## src/rtl/add_seq_ctrl.sv

```systemverilog
// Nibble-serial adder: captures A, B and C_in on Start, adds one 4-bit slice per
// clock from the least significant nibble upward, then publishes SUM/C_out/Ovf.
module add_seq_ctrl #(
  parameter int N_NIB = 4,
  localparam int W = 4 * N_NIB
) (
  input  logic         Clock,
  input  logic         Reset,
  input  logic         Start,
  input  logic [W-1:0] A,
  input  logic [W-1:0] B,
  input  logic         C_in,
  output logic         Busy,
  output logic         Done,
  output logic [W-1:0] SUM,
  output logic         C_out,
  output logic         Ovf
);

  localparam int KW = (N_NIB > 1) ? $clog2(N_NIB) : 1;
  localparam logic [KW-1:0] K_LAST = KW'(N_NIB - 1);

  typedef enum logic [1:0] {IDLE, ADD, DONE} state_t;

  state_t         state, next_state;
  logic [KW-1:0]  k;
  logic [W-1:0]   a_reg, b_reg, res, res_next;
  logic           carry;
  logic [3:0]     a_nib, b_nib;
  logic [4:0]     nib_sum;

  always_ff @(posedge Clock or posedge Reset) begin
    if (Reset) state <= IDLE;
    else       state <= next_state;
  end

  always_comb begin
    next_state = state;
    Busy       = 1'b0;
    Done       = 1'b0;
    case (state)
      IDLE: if (Start) next_state = ADD;
      ADD: begin
        Busy = 1'b1;
        if (k == K_LAST) next_state = DONE;
      end
      DONE: begin
        Busy       = 1'b1;
        Done       = 1'b1;
        next_state = IDLE;
      end
      default: next_state = IDLE;
    endcase
  end

  // One nibble slice per cycle; res_next is the working result with slice k filled in.
  always_comb begin
    a_nib    = a_reg[{k, 2'b00} +: 4];
    b_nib    = b_reg[{k, 2'b00} +: 4];
    nib_sum  = {1'b0, a_nib} + {1'b0, b_nib} + {4'b0000, carry};
    res_next = res;
    res_next[{k, 2'b00} +: 4] = nib_sum[3:0];
  end

  // Outputs only change on the final slice, so partial sums never leak out.
  always_ff @(posedge Clock or posedge Reset) begin
    if (Reset) begin
      k     <= '0;
      a_reg <= '0;
      b_reg <= '0;
      carry <= 1'b0;
      res   <= '0;
      SUM   <= '0;
      C_out <= 1'b0;
      Ovf   <= 1'b0;
    end else begin
      case (state)
        IDLE: begin
          if (Start) begin
            a_reg <= A;
            b_reg <= B;
            carry <= C_in;
            k     <= '0;
            res   <= '0;
          end
        end
        ADD: begin
          res   <= res_next;
          carry <= nib_sum[4];
          if (k == K_LAST) begin
            k     <= '0;
            SUM   <= res_next;
            C_out <= nib_sum[4];
            Ovf   <= (a_reg[W-1] == b_reg[W-1]) && (res_next[W-1] != a_reg[W-1]);
          end else begin
            k <= k + KW'(1);
          end
        end
        default: ;
      endcase
    end
  end

endmodule

```

## config.mk

```make
export PLATFORM = asap7
export DESIGN_NAME = add_seq_ctrl
export DESIGN_NICKNAME = d
export VERILOG_FILES = /design/src/rtl/add_seq_ctrl.sv
export SDC_FILE = /design/constraint.sdc
export NUM_CORES = 1
export LEC_CHECK = 0
export ABC_AREA = 1
export ABC_CLOCK_PERIOD_IN_PS = 790
export BUFFER_PORTS_ARGS = -buffer_cell BUFx2_ASAP7_75t_R
export CORE_UTILIZATION = 44
export CORNER = WC
export DETAILED_ROUTE_END_ITERATION = 16
export PLACE_DENSITY = 0.7
export REMOVE_ABC_BUFFERS = 1
export SLEW_MARGIN = 5
export SYNTH_ARGS = -nofsm -noshare
export SYNTH_HDL_FRONTEND = slang
export SYNTH_SLANG_ARGS = --single-unit
export TNS_END_PERCENT = 100
```

## constraint.sdc

```tcl
# times in ps, capacitances in fF
create_clock -name Clock -period 790 [get_ports Clock]
set_clock_uncertainty 5 [all_clocks]
set_input_delay 79 -clock Clock [delete_from_list [all_inputs] [get_ports Clock]]
set_output_delay 79 -clock Clock [all_outputs]
set_load 2 [all_outputs]
```

---- Word level (Yosys, flattened, before mapping) ----
Index checks and enable logic that the tools add are counted.
word-level totals
  bits in registers ....................... 71
  input port bits ......................... 36
  output and inout port bits .............. 20
  logic and storage cells ................. 45
operators by class
  muxes and demuxes ....................... 13
  $add $sub $neg .......................... 4
  shift-type cells ........................ 4
  equality and inequality tests ........... 7
  reduce and logical (&&, ||, !) cells .... 8
operators with widths
  operator                                               number
  case mux 16 bit (2 select lines)                       1
  indexed part select 16 x 5 -> 4 bit                    2
  bitwise mux 16 bit                                     1
  2-to-1 mux 16 bit                                      1
  variable shift 4 x 6 -> 16 bit (first input constant)  1
  indexed part select 4 x 6 -> 16 bit                    1
  2-to-1 mux 2 bit                                       4
  case mux 2 bit (2 select lines)                        2
  AND reduction 2 bit                                    4
  negation 4 -> 6 bit                                    1
  adder 4 x 4 -> 5 bit                                   1
  adder 5 x 1 -> 5 bit                                   1
  equality test 2 bit (second input constant)            2
  inequality test 2 bit (second input constant)          2
  2-to-1 mux 1 bit                                       3
  adder 2 x 1 -> 2 bit (second input constant)           1
  equality test 2 x 1 -> 1 bit (second input constant)   1
  logical NOT 2 bit                                      1
  case mux 1 bit (2 select lines)                        1
  nonzero test 2 bit                                     1
  OR reduction 2 bit                                     1
  equality test 1 bit                                    1
  logical AND 1 bit                                      1
  inequality test 1 bit                                  1

---- Logic depth before layout (Yosys ltp) ----
  word-level depth ........................ 7
  gate-level depth with buffers ........... 15

---- Worst setup path after synthesis ----
No wires, ideal clock.
  path type ............................... flip-flop to flip-flop
  start ................................... reg k[1]
  end ..................................... reg Ovf
  library setup time ...................... 35.4 ps
  required time ........................... 749.6 ps
  cell stages (with the launch flop) ...... 15
  slack ................................... 86.7 ps
  arrival ................................. 662.8 ps
  path buffers ............................ 2
  path through ............................ DFFASRHQNx1 BUFx6f INVx3 NOR2x1 BUFx3 AO221x1 FAx1 OAI21x1 AO21x1 FAx1 AND2x2 AO21x1 INVx1 OA21x2 AO22x1
between the ends
  longest elaborated chain between the ends .. 7
RTL lines
  what                                                    line    RTL
  start: declaration                                      26      logic [KW-1:0] k;
  start signal: assignment                                96      k <= k + KW'(1);
  indexed part select 16 x 5 -> 4 bit (on tied branches)  58, 59
  adder 4 x 4 -> 5 bit                                    60      nib_sum = {1'b0, a_nib} + {1'b0, b_nib} + {4'b0000, carry};
  adder 5 x 1 -> 5 bit                                    60
  indexed part select 4 x 6 -> 16 bit                     62      res_next[{k, 2'b00} +: 4] = nib_sum[3:0];
  bitwise mux 16 bit                                      62
  inequality test 1 bit                                   94      Ovf <= (a_reg[W-1] == b_reg[W-1]) && (res_next[W-1] != a_reg[W-1]);
  logical AND 1 bit                                       94
  end signal: assignment                                  94
  end: declaration                                        17      output logic Ovf
Parallel ways exist; a longest one is shown, timed or not.
A chain may end at the register's enable or synchronous reset.

---- Final worst setup path ----
Same ends and word-level chain as after synthesis.

==> reports/metrics.yaml <==
outcome: "complete, no violations"
grt_pass1_wl_um: 1520
setup_viol: 0
cp.required_ps: 845
dr.pass1.iters: 2
ys_top_cells_by_area: "DFFASRHQNx1 49%, NOR2x1 12%, AO21x1 10%"
fin_crit_sh_pct: 93.9
arrival_ps: 797
hold_viol: 0
place_congestion: 0.537
ant_nets: 0
grt_max_degree: 57
h-tree-depth: 3
mostFrequentLayoutCell: "NOR2x1"
cts_tree: "done"
vdd_drop_max_uv: 3040
grt_use_total_pct: 6.95
clkLatencyLatePin_ps: 88
post_cts_resized: 0
n_antenna_cell: 0
fmax_mhz: 1350
viasPerCell: 5.98
syn_avg_cell_area_um2: 0.140
hold_buffers: 0
cp_max_fo: 9
die_h_um: 12.9
ys_seq_area_share_pct: 49.1
io_pins: 56
period_needed_ps: 742
fp-row-count: 40
vias: 3403
final_cell_mix: "71 x NOR2x1, 68 x DFFASRHQNx1, 68 x TIEHIx1, 62 x AO21x1, 61 x BUFx2"
cts.sinks: 68
final_nets: 525
routed_wl_um: 892
post-route-drc-count: 0
max_slew_margin_pct: 32.4
fin_util_pct: 52.5
ys_ff_latch: 68
rsz0062_at_grt: "no"
yosysWarnings: 1
syn-instance-count: 376
dpl_cell_area_um2: 59.9
cap_violations: 0
grt-ovfl-total: 0
synth_top_area_share_pct: 49.1
hold_class: "primary input to register"
clockRootBuffer: "BUFx4"
grt_pass1_vias: 3352
crit_path_end_kind: "register"
drt-initial-drc-count: 94
stdcell_area_um2: 61.5
ctsLongestPathBuffers: 2
p_per_area_mw_per_mm2: 7580
dpl.hpwl_um: 679
path_class: "register to register"
die-area_um2: 167
cts_setup_buffers: 0
leakagePower_uw: 0.526
layout-drive-gt1-share_pct: 21.1
worstMarginPinSlew_ps: 216
clk_pin_slew_ps: 30
cts_buffers: 9
yosysTopAreaCell: "DFFASRHQNx1"
report.final.slew_viol_count: 0
start_util_pct: 44.8
synthDistinctLibCells: 27
die_x_um: 12.9
syn_area_um2: 52.5
core-area_um2: 117
port_buffers: 55
wl_per_cell_um: 1.57
startpoint_type: "register"
syn_to_final_growth_pct: 17.0
## per-layer routing
layer | vias to the layer above | wire, um | track usage [%]
M7 | - | 0 | 0
M6 | 0 | 0 | 0
M5 | 0 | 26 | 2.31
M4 | 31 | 91 | 2.57
M3 | 181 | 425 | 13.3
M2 | 1855 | 349 | 16.2
M1 | 1336 | - | -
## through the flow
stage / hold WS [ps] / instances / power (uW) / setup TNS [ps] / setup slack (ps)
6_report: 12.1 / 569 / 466 / 0 / 48.2
5_1_grt: 5.53 / 569 / 487 / 0 / 16.4
4_1_cts: 9.65 / 569 / 468 / 0 / 51.3
3_5_place_dp: 80.6 / 555 / 415 / 0 / 53.9
3_3_place_gp: 80.0 / 555 / 412 / 0 / 70.2
2_1_floorplan: 75.2 / 414 / 375 / -10.4 / -10.4
## where the power goes
group	total (uW)	leakage (uW)	switching (uW)	internal, uW
clock network	53.4	0.0277	25.2	28.1
logic	257	0.347	147	110
registers	156	0.152	30.0	125
## worst max-delay path: stages, from the launching register on
cell and delay [ps]:
DFFASRHQNx1 136, NOR2x2 58, INVx3 45, OAI22x1 25
AO221x1 58, FAx1 69, OAI21x1 30, AO21x1 43
FAx1 76, AND2x2 46, AO21x1 42, INVx1 16
OA21x2 31, AO22x1 32
## cell families after synthesis
logic type               share of synthesized area [%]
AND/OR/NAND/NOR                                   18.2
AO/OA/AOI/OAI                                     21.1
other                                           0.0833
flip-flops                                        49.1
buffers and inverters                             10.4
adder cells (fa/ha/maj)                           1.17
## Yosys cell counts
master,instances
BUFx12f,1
AND2x4,1
TIEHIx1,1
INVx3,3
BUFx6f,2
INVx1,54
AO21x1,62
AND2x2,2
OAI21x1,11
OAI22x1,7
AOI21x1,11
OA21x2,2
INVx2,7
BUFx2,24
BUFx3,2
OR2x2,4
AO22x1,1
DFFASRHQNx1,68
NOR2x2,7
OR3x1,2
NOR2x1,71
AO221x1,4
NAND2x1,6
NAND2x2,1
AND3x1,9
AO32x1,10
FAx1,3
## final timing paths
check / from / end / slack (ps) / cells after the start
setup reg to reg: k[1] / Ovf / 48 / 13
hold reg to reg: res[15] / res[15] / 83 / 1
max in group asynchronous: Reset / SUM[6] / 571 / 3
setup / recovery: k[1] / Ovf / 48 / 13
min in group asynchronous: Reset / a_reg[14] / 36 / 2
hold / removal: A[5] / a_reg[5] / 12 / 2
## final cells by class
cell class | instances | area (um2)
repair buffers | 61 | 4.52
flip-flops and latches | 68 | 25.8
clock buffers | 13 | 1.55
multi-input cells | 214 | 21.2
fillers | 624 | 55.7
well taps | 80 | 2.33
inverters | 64 | 3.02
clock inverters | 1 | 0.0729
tie cells | 68 | 2.97
(Power assumes the default switching activity.)
